$ cat src/rtl/imm_encode.sv
// Narrows a 32-bit signed value into the 17-bit immediate of an I-type word
// and queues the word in a 2-entry FIFO behind valid/ready handshakes.
module imm_encode #(
  parameter int SAT   = 1,
  parameter int CNT_W = 8
) (
  input  logic                    clock,
  input  logic                    reset,
  input  logic                    in_valid,
  output logic                    in_ready,
  input  logic [4:0]              in_opcode,
  input  logic [4:0]              in_rd,
  input  logic [4:0]              in_rs,
  input  logic signed [31:0]      in_value,
  output logic                    out_valid,
  input  logic                    out_ready,
  output logic [31:0]             out_insn,
  output logic                    out_range_err,
  output logic                    err_sticky,
  output logic [CNT_W-1:0]        err_count
);

  function automatic logic fits17(input logic signed [31:0] v);
    return (v[31:16] == {16{v[16]}});
  endfunction

  function automatic logic [16:0] sat17(input logic signed [31:0] v);
    if (fits17(v) || (SAT == 0)) return v[16:0];
    return v[31] ? 17'h10000 : 17'h0FFFF;
  endfunction

  logic [31:0] mem_insn [2];
  logic        mem_err  [2];
  logic        wr_ptr;
  logic        rd_ptr;
  logic [1:0]  count;

  logic        push_p0;
  logic        pop_p0;
  logic        err_p0;
  logic [31:0] insn_p0;

  // Stage p0: combinational encode of the presented word
  assign in_ready  = (count != 2'd2);
  assign out_valid = (count != 2'd0);
  assign push_p0   = in_valid && in_ready;
  assign pop_p0    = out_valid && out_ready;
  assign err_p0    = !fits17(in_value);
  assign insn_p0   = {in_opcode, in_rd, in_rs, sat17(in_value)};

  // Stage p1: queue storage; gated by out_valid so stale entries never show
  always_ff @(posedge clock) begin
    if (push_p0) begin
      mem_insn[wr_ptr] <= insn_p0;
      mem_err[wr_ptr]  <= err_p0;
    end
  end

  assign out_insn      = out_valid ? mem_insn[rd_ptr] : 32'd0;
  assign out_range_err = out_valid ? mem_err[rd_ptr]  : 1'b0;

  always_ff @(posedge clock or negedge reset) begin
    if (!reset) begin
      wr_ptr     <= 1'b0;
      rd_ptr     <= 1'b0;
      count      <= 2'd0;
      err_sticky <= 1'b0;
      err_count  <= '0;
    end else begin
      if (push_p0) wr_ptr <= ~wr_ptr;
      if (pop_p0)  rd_ptr <= ~rd_ptr;
      count <= count + {1'b0, push_p0} - {1'b0, pop_p0};
      if (push_p0 && err_p0) begin
        err_sticky <= 1'b1;
        if (err_count != {CNT_W{1'b1}}) err_count <= err_count + 1'b1;
      end
    end
  end

endmodule

$ cat config.mk
export PLATFORM = ihp-sg13g2
export DESIGN_NAME = imm_encode
export DESIGN_NICKNAME = d
export VERILOG_FILES = /design/src/rtl/imm_encode.sv
export SDC_FILE = /design/constraint.sdc
export NUM_CORES = 1
export LEC_CHECK = 0
export ABC_AREA = 0
export CAP_MARGIN = 5
export CORE_UTILIZATION = 48
export DETAILED_ROUTE_END_ITERATION = 10
export DONT_BUFFER_PORTS = 1
export PLACE_DENSITY = 0.76
export SYNTH_ARGS = -nofsm -noshare
export SYNTH_HDL_FRONTEND = slang
export SYNTH_SLANG_ARGS = --single-unit
export TNS_END_PERCENT = 100
$ cat constraint.sdc
create_clock -name clock -period 1.1 [get_ports clock]
set_input_delay 0.055 -clock clock [delete_from_list [all_inputs] [get_ports clock]]
set_output_delay 0.055 -clock clock [all_outputs]
set_load 0.03 [all_outputs]
Yosys cells after proc, flatten, opt, wreduce, memory -nomap -nowiden
Memory sizes are Yosys's and may differ from the RTL's.
Index checks and enable logic that the tools add are counted.
{"block": "word_totals", "latchBits": 0, "register_bits": 13, "rom_bits": 0, "word_cells": 29, "out_inout_bits": 44, "mem_bits_rw": 66, "n_memories": 2, "inputBits": 51}
{"block": "op_classes", "shifts": 0, "multipliers": 0, "n_reduce_logical": 6, "div": 0, "addsub": 3, "n_eq_ne": 3, "order_cmp": 0, "bitwise": 2, "n_mux": 8}
{"memory": "mem_insn", "words": 2, "word_bits": 32, "read_ports": 1, "rd_ports_with_merged_regs": 0, "wr": 1, "line_no": "32", "source": "logic [31:0] mem_insn [2];"}
{"memory": "mem_err", "words": 2, "word_bits": 1, "read_ports": 1, "rd_ports_with_merged_regs": 0, "wr": 1, "line_no": "33", "source": "logic mem_err [2];"}
{"cell": "$mux W17", "n": 3}
{"cell": "$mux W32", "n": 1}
{"cell": "$eq A15 B15 Y1", "n": 1}
{"cell": "$add A8 B1 Y8 const B", "n": 1}
{"cell": "$ne A8 B8 Y1 const B", "n": 1}
{"cell": "$mux W1", "n": 4}
{"cell": "$logic_and A1 B1 Y1", "n": 3}
{"cell": "$add A2 B1 Y2", "n": 1}
{"cell": "$ne A2 B2 Y1 const B", "n": 1}
{"cell": "$not A1 Y1", "n": 2}
{"cell": "$reduce_and A2 Y1", "n": 1}
{"cell": "$reduce_bool A2 Y1", "n": 1}
{"cell": "$sub A2 B1 Y2", "n": 1}
{"cell": "$logic_not A1 Y1", "n": 1}

Logic depth before layout (Yosys ltp)
Gate-level depths: netlist of the first run.
{"block": "depth", "depth_word": 4, "ltp_mapped": 8, "ltp_nobuf": 5}

Worst setup path after synthesis of the first run
No wires, ideal clock.
{"block": "synth_path", "path_kind": "flip-flop to flip-flop", "start": "register count[0]", "end": "memory mem_insn[1][16]", "path_stages_with_launch": 7, "synth_period_minus_slack_ns": 1.121, "slack_ns": -0.021, "path_buffers": 2, "setup_ns": 0.122, "t_required_ns": 0.978, "arrival_ns": 0.998, "path_cell_list": "dfrbpq_1 nand2b_1 and2_1 and2_1 buf_2 buf_4 mux2_1"}
{"block": "synth_via", "elab_chain_len": 4}
{"element": "from (decl)", "line_no": "36", "source": "logic [1:0] count;"}
{"element": "from (signal assigned)", "line_no": "72", "source": "count <= count + {1'b0, push_p0} - {1'b0, pop_p0};"}
{"element": "$ne A2 B2 Y1", "line_no": "44", "source": "assign in_ready = (count != 2'd2);"}
{"element": "named net in_ready", "line_no": "10", "source": "output logic in_ready,"}
{"element": "$logic_and A1 B1 Y1", "line_no": "46", "source": "assign push_p0 = in_valid && in_ready;"}
{"element": "$mux W1", "line_no": "53", "source": "if (push_p0) begin"}
{"element": "$mux W1 (not written as such)", "line_no": "54", "source": "mem_insn[wr_ptr] <= insn_p0;"}
{"element": "to (decl)", "line_no": "32"}
The timed path passes the listed nets, and every way through them passes these cells.

Final worst setup path of the first run
{"block": "layout_path", "start": "register rd_ptr", "end": "output out_insn[12]"}
{"block": "layout_via", "elab_chain_len": 2}
{"element": "from (decl)", "line_no": "35", "source": "logic rd_ptr;"}
{"element": "from (signal assigned)", "line_no": "71", "source": "if (pop_p0) rd_ptr <= ~rd_ptr;"}
{"element": "$mem_v2 Z2 W32"}
{"element": "$mux W32", "line_no": "59", "source": "assign out_insn = out_valid ? mem_insn[rd_ptr] : 32'd0;"}
{"element": "to (decl)", "line_no": "17", "source": "output logic [31:0] out_insn,"}
No other way between the ends.

==> results of run 1 <==
==> metal layers <==
layer | up-vias | track usage, %
Metal3 | 48 | 12.2
Metal1 | 1741 | -
Metal5 | - | 0
Metal2 | 1520 | 20.8
Metal4 | 0 | 0
==> layout make-up <==
type	instances	area (um2)
Timing Repair Buffer	144	2180
Clock buffer	17	392
Inverter	23	125
Fill cell	640	4610
Tie cell	66	479
Clock inverter	1	5.44
Multi-Input combinational cell	273	3200
Sequential cell	79	3870
==> registers in the layout, summed over array words and instances (netlist names) <==
signal      count
mem_err         2
err_sticky      1
mem_insn       64
err_count       8
rd_ptr          1
wr_ptr          1
count           2
==> where the power goes <==
group	internal, mW	total, mW	switching, mW
Sequential	5.64	6.12	0.481
Combinational	3.07	5.85	2.79
Clock	1.10	1.83	0.736
Total	9.81	13.8	4.00
==> cell families after synthesis <==
logic type	Yosys count	synth area share, %
muxes	50	12.6
AOI/OAI and AO/OA	77	11.0
and+or+nand+nor	141	16.5
buffers and inverters	49	5.86
other	1	0.0993
DFF	79	53.0
xor gates and xnor gates	5	0.993
==> how the worst max path moves through the flow <==
stage | to | depth (start not counted) | from | slack (ps)
after floorplan | mem_insn[1][16] | 6 | count[0] | -20
after global placement | err_count[4] | 7 | in_value[20] | 40
after detailed placement | err_count[4] | 7 | in_value[23] | 20
after CTS | out_insn[12] | 5 | rd_ptr | -20
after global routing | out_insn[12] | 5 | rd_ptr | -90
final | out_insn[12] | 5 | rd_ptr | -10
==> through the flow <==
step,hold slack [ps],instance area (um2),worst slack [ps],TNS (ps)
final,76.5,10300,-12.3,-29.8
after global routing,55.8,10300,-92.9,-2000
after CTS,19.8,9820,-19.0,-133
after detailed placement,140,8500,24.0,0
after global placement,140,8500,38.1,0
after floorplan,136,7790,-16.8,-198
==> worst min-delay path, delay by kind of cell <==
family / cells / cell delay (ps)
AO/OA/AOI/OAI: 1 / 40
buffers and inverters: 1 / 90
AND/OR/NAND/NOR: 2 / 130
XOR/XNOR: 1 / 50
==> cell usage in the layout, fill, tap and decap left out, types with 3 or more instances in the layout <==
master,synthesis,routed
xnor2_1,3,3
and4_1,4,4
nand2b_1,36,36
dfrbpq_1,79,78
nor2b_1,3,3
dlygate4sd3_1,0,35
buf_2,7,19
nor4_1,4,4
nand2_1,37,37
buf_4,2,10
buf_16,1,3
buf_1,13,41
nand3_1,5,5
a21oi_2,19,49
mux2_1,41,41
mux2_2,9,9
inv_1,23,24
nor2_1,37,31
nor3_1,5,4
o21ai_1,5,5
a21oi_1,52,22
nor2_2,1,7
tiehi,1,66
buf_8,3,53
==> what timing repair did <==
item | 4_1_cts | 5_1_grt
hold buffers | 35 | 0
endpoints found under the setup margin | 33 | 64
resized for setup | 57 | 45
pin swaps | 12 | 9
setup buffers | 4 | 13
hold endpoints to repair | 81 | 0
==> summary.md, run 1 <==
| Metric | Value |
|---|---|
| Run status | `finished with violations` |
| Violated checks | `max-fanout violations, negative setup slack` |
| Final setup vio count | `5` |
| Starting Density | `49.2%` |
| Fin util | `69.0%` |
| First-pass GRT wire length | `22.6 mm` |
| Clock Tree Buf Depth | `2` |
| # DRC | `0` |
| Tightest Hold Check Type | `input pin to register` |
| Unique masters post-synth | `32` |
| Metal3 WL | `6.16 mm` |
| FP Rows | `32` |
| Share of cells above drive strength 1 | `26.0%` |
| CP arrival | `1060 ps` |
| Worst stage delay on the critical path | `210 ps` |
| Antenna diodes | `0` |
| Pwr Total | `13.8 mW` |
| Worst r2r src | `count[0]` |
| Clock transition at path regs | `30 ps` |
| Synthesized instance count | `402` |
| Crit-path cells | `buf_8 > buf_16 > nand2b_1 > a21oi_2 > buf_8` |
| H-tree depth | `4` |
| Final wirelength | `15.1 mm` |
| Die H | `158 um` |
| Most frequent cell after synthesis | `dfrbpq_1` |
| Clock latency on the worst-skew pair | `330 ps` |
| Die area | `25100 um2` |
| Unrepaired setup endpoints after global routing | `yes` |
| Die W | `158 um` |
| Avg Cell Area, Syn | `18.2 um2` |
| CP Max Fanout | `8` |
| Post-route clock period utilization | `101%` |
| Total congestion overflow | `0` |
| WL Metal4 | `286 um` |
| FF+latch count, synth | `79` |
| CP required | `1040 ps` |
| Max Used Layer | `Metal4` |
| Slew @ Worst Pin | `231 ps` |
| Worst IR Drop VDD | `23900 uV` |
| CP endpoint kind | `output pin` |
| # clock sinks | `79` |
| Most common cell type on the critical path | `buf_8` |
| Dominant cell type by area after synthesis | `dfrbpq_1` |
| Sequential fraction of the synthesis area | `53.0%` |
| Crit path kind | `register to output pin` |
| Tap cells | `0` |
| Post-DRT Antenna Nets | `0` |
| Initial DRT Pass Iterations | `4` |
| Area grow syn2layout | `40.3%` |
| Synth warn | `1` |
| Detail Placement HPWL | `10.4 mm` |
| Clock Root Buffer | `buf_4` |
| Layout Nets | `655` |
| Commonest cells in the synthesized netlist | `dfrbpq_1, a21oi_1, mux2_1` |
| Largest net degree at the start of global routing | `19` |
| CTS Buf Count | `17` |
| Top delay family on crit path | `buffers and inverters` |
| Wire length on Metal2 | `8.61 mm` |
| Max-fanout violation count | `1` |
| IO Pins | `95` |
| WP buf/inv | `3` |
| Relative slew slack | `90.8%` |
| Hold Path Origin | `in_valid` |
| Drt via density | `5.49` |
| Initial antenna violation count | `0` |
| Vias in the first global route | `3476` |
| Wire per inst | `25.0 um` |
| R2r setup slk | `0 ps` |
| Max cap viols | `0` |
| Placed cell count | `529` |
| Tmin final | `1110 ps` |
| Post-synthesis cell area | `7310 um2` |
| Pwr per Cell Area | `1350 nW/um2` |
| Clock Skews | `3.60 ps` |
| Worst setup SP type | `register` |
| Slowest CP cell | `dfrbpq_2` |
| Final hold vios | `0` |
| Final Worst Setup Slack | `-12.3 ps` |
| Share of the synthesized area in the top cell type | `53.0%` |
| Pleak | `390 nW` |
| R2R depth | `11` |
| CTS tree | `done` |
| Final std cells w/o fill | `603` |
| Port-buffer cells | `0` |
| Max Fclk | `899 MHz` |
| GRT Util Overall | `8.01%` |
| Prevailing post-synth register cell | `dfrbpq_1` |
| Gp weighted congestion | `0.587` |
| Final Max Slew Viols | `0` |
| Hold path cells | `5` |
| WHS Endpoint | `err_count[4]` |
| Core ar. | `14900 um2` |
| Largest cells by area after synthesis | `dfrbpq_1, mux2_1, a21oi_1` |
| Vias after detailed routing | `3309` |
| Reg2reg end | `count[0]` |
| DR iter-0 viols | `121` |
(Power assumes the default switching activity.)
==> run 2, diff against run 1 <==
==> constraint.sdc (replaced) <==
create_clock -name clock -period 1.1 [get_ports clock]
set_input_delay 0 -clock clock [delete_from_list [all_inputs] [get_ports clock]]
set_output_delay 0 -clock clock [all_outputs]
set_load 0.03 [all_outputs]
==> summary.md, run 2 (synthesized netlist as in run 1, its figures left out) <==
| Metric | Value |
|---|---|
| Run status | `finished with violations` |
| Violated checks | `max-fanout violations` |
| GRT Util Overall | `7.68% (-0.33 points)` |
| Fill cells | `679 (+6.1%)` |
| Pwr per Cell Area | `1320 nW/um2 (-2.2%)` |
| Initial DRT Pass Iterations | `4 (unchanged)` |
| IO Pins | `95 (unchanged)` |
| Clock Root Buffer | `buf_4` |
| Top reg by flops | `mem_insn` |
| Area grow syn2layout | `33.4%` |
| Comb power frac | `38.3% (-4.1 points)` |
| FP Rows | `32 (unchanged)` |
| Setup tns final | `0 ps (+29.8 ps)` |
| H-tree depth | `4 (unchanged)` |
| Largest net degree at the start of global routing | `19 (unchanged)` |
| Number of flip-flops under the largest register name | `64 (unchanged)` |
| Detail Placement HPWL | `10.1 mm (-2.2%)` |
| Die area | `25100 um2 (unchanged)` |
| WL Metal4 | `172 um (-40%)` |
| Clock latency on the worst-skew pair | `330 ps (about the same)` |
| Vias after detailed routing | `3107 (-6.1%)` |
| Relative slew slack | `85.7% (-5.1 points)` |
| Final std cells w/o fill | `578 (-4.1%)` |
| WP buf/inv | `3 (unchanged)` |
| WHS Endpoint | `mem_insn[1][2]` |
| Hold path cells | `5 (unchanged)` |
| R2R depth | `6 (-5)` |
| Placed cell count | `514 (-2.8%)` |
| Crit-path cells | `buf_4 > buf_4 > nand2_1 > a21oi_1 > buf_4` |
| # DRC | `0 (unchanged)` |
| Most common cell type on the critical path | `buf_4` |
| Commonest non-fill, non-tap cells in the layout | `dfrbpq_1, tiehi, mux2_1` |
| CP required | `1100 ps (+60 ps)` |
| Gp weighted congestion | `0.580 (-1.2%)` |
| Drt via density | `5.38 (-2.0%)` |
| Wire length on Metal2 | `7.75 mm (-10%)` |
| Max-fanout violation count | `1 (unchanged)` |
| Worst stage delay on the critical path | `220 ps (about the same)` |
| Slowest CP cell | `dfrbpq_2` |
| Pleak | `406 nW (+4.3%)` |
| CP arrival | `1080 ps (+20 ps)` |
| Tap cells | `0 (unchanged)` |
| First-pass GRT wire length | `21.6 mm (-4.4%)` |
| Clock Skews | `4.45 ps (+0.846 ps)` |
| Total congestion overflow | `0 (unchanged)` |
| Worst IR Drop VDD | `41700 uV (+74%)` |
| Metal3 WL | `5.99 mm (-2.8%)` |
| Vias in the first global route | `3341 (-3.9%)` |
| Tmin final | `1080 ps (-27.7 ps)` |
| Post-route clock period utilization | `98.6% (-2.5 points)` |
| Core ar. | `14900 um2 (unchanged)` |
| R2r setup slk | `40 ps (+40 ps)` |
| DR iter-0 viols | `98 (-19%)` |
| Wire per inst | `24.1 um (-3.6%)` |
| Tightest Hold Check Type | `input pin to register` |
| Clock Tree Buf Depth | `2 (unchanged)` |
| CTS Buf Count | `17 (unchanged)` |
| Clock transition at path regs | `30 ps (about the same)` |
| Hold Path Origin | `in_value[19]` |
| Starting Density | `49.2% (unchanged)` |
| Regs by FF count | `mem_insn: 64 flops, err_count: 8 flops` |
| Die W | `158 um (unchanged)` |
| Final setup vio count | `0 (-5)` |
| Switching Share | `28.9% (-0.078 points)` |
| Share of cells above drive strength 1 | `23.0% (-3.0 points)` |
| # clock sinks | `79 (unchanged)` |
| Worst setup SP type | `register` |
| Final hold vios | `0 (unchanged)` |
| Port-buffer cells | `0 (unchanged)` |
| CP endpoint kind | `output pin` |
| Sequential cell fraction of total power | `47.6% (+3.3 points)` |
| Layout Nets | `630 (-3.8%)` |
| Worst r2r src | `err_count[1]` |
| Final wirelength | `13.9 mm (-7.6%)` |
| Slew @ Worst Pin | `360 ps (+129 ps)` |
| Most common cell after layout, fill and taps aside | `dfrbpq_1` |
| Unrepaired setup endpoints after global routing | `yes` |
| Initial antenna violation count | `0 (unchanged)` |
| Antenna diodes | `0 (unchanged)` |
| Max cap viols | `0 (unchanged)` |
| Max Fclk | `922 MHz (+2.6%)` |
| Die H | `158 um (unchanged)` |
| Top delay family on crit path | `buffers and inverters` |
| Final Max Slew Viols | `0 (unchanged)` |
| Reg2reg end | `err_count[4]` |
| Net Switching | `3.71 mW (-7.2%)` |
| CP Max Fanout | `7 (-1)` |
| Crit path kind | `register to output pin` |
| Pint | `9.13 mW (-6.9%)` |
| Clock share of power | `14.2% (+0.9 points)` |
| CTS tree | `done` |
| Post-DRT Antenna Nets | `0 (unchanged)` |
-- run 2: worst register-to-register path, stage delays in order, from the launching register on --
cell	delay, ps
dfrbpq_1	200
and4_1	180
nand3_1	140
o21ai_1	130
buf_2	120
nor4_1	50
xor2_1	110
-- run 2: layout make-up --
| class | count | area [um2] | area share (%) |
|---|---|---|---|
| clock buffers | 17 | 392 | 4.02 |
| clock inverters | 1 | 5.44 | 0.0558 |
| inverters | 23 | 125 | 1.28 |
| multi-input cells | 273 | 3130 | 32.1 |
| flip-flops and latches | 79 | 3880 | 39.8 |
| tie cells | 66 | 479 | 4.91 |
| repair buffers | 119 | 1750 | 17.9 |
-- run 2: power by group through the flow --
stage	logic (mW)	registers (mW)	clock network (mW)
after floorplan	2.76	6.12	0
after global placement	4.14	6.10	0
final	4.92	6.11	1.82
after CTS	4.72	6.11	1.87
after global routing	5.32	6.22	1.98
after detailed placement	4.25	6.14	0
-- run 2: worst max-delay path by stage --
stage | from | slack (ps) | endpoint | cells after the start
finish | rd_ptr | 20 | out_insn[26] | 5
global route | rd_ptr | -70 | out_insn[6] | 5
CTS | count[1] | 0.1 | mem_insn[1][5] | 7
detailed placement | count[1] | 20 | mem_insn[1][6] | 7
global placement | count[1] | 80 | mem_insn[1][18] | 6
floorplan | count[0] | -20 | mem_insn[1][16] | 6
-- run 2: metrics by stage --
| step | util (%) | area [um2] | total power, mW | hold slack, ps | setup WS [ps] |
|---|---|---|---|---|---|
| floorplan | - | 7790 | 8.88 | 81.5 | -16.8 |
| global placement | 56.1 | 8340 | 10.2 | 95.0 | 82.0 |
| detailed placement | 56.1 | 8340 | 10.4 | 87.4 | 19.1 |
| CTS | 64.3 | 9560 | 12.7 | 39.9 | 0.110 |
| global route | 65.6 | 9750 | 13.5 | 53.0 | -68.4 |
| finish | 65.6 | 9750 | 12.8 | 53.3 | 15.4 |
-- run 2: timing repair --
| item | CTS | global route |
|---|---|---|
| setup buffers | 4 | 2 |
| setup endpoints to repair | 32 | 54 |
| resized for setup | 37 | 22 |
| pin swaps | 1 | 6 |
| hold buffers | 36 | 0 |
| hold endpoints to repair | 87 | 0 |
-- run 2: per-layer routing --
layer	global-route usage [%]	vias up	share of wire [%]
Metal1	-	1697	-
Metal2	19.6	1368	56
Metal3	11.9	42	43
Metal4	0	0	1.2
Metal5	0	-	0
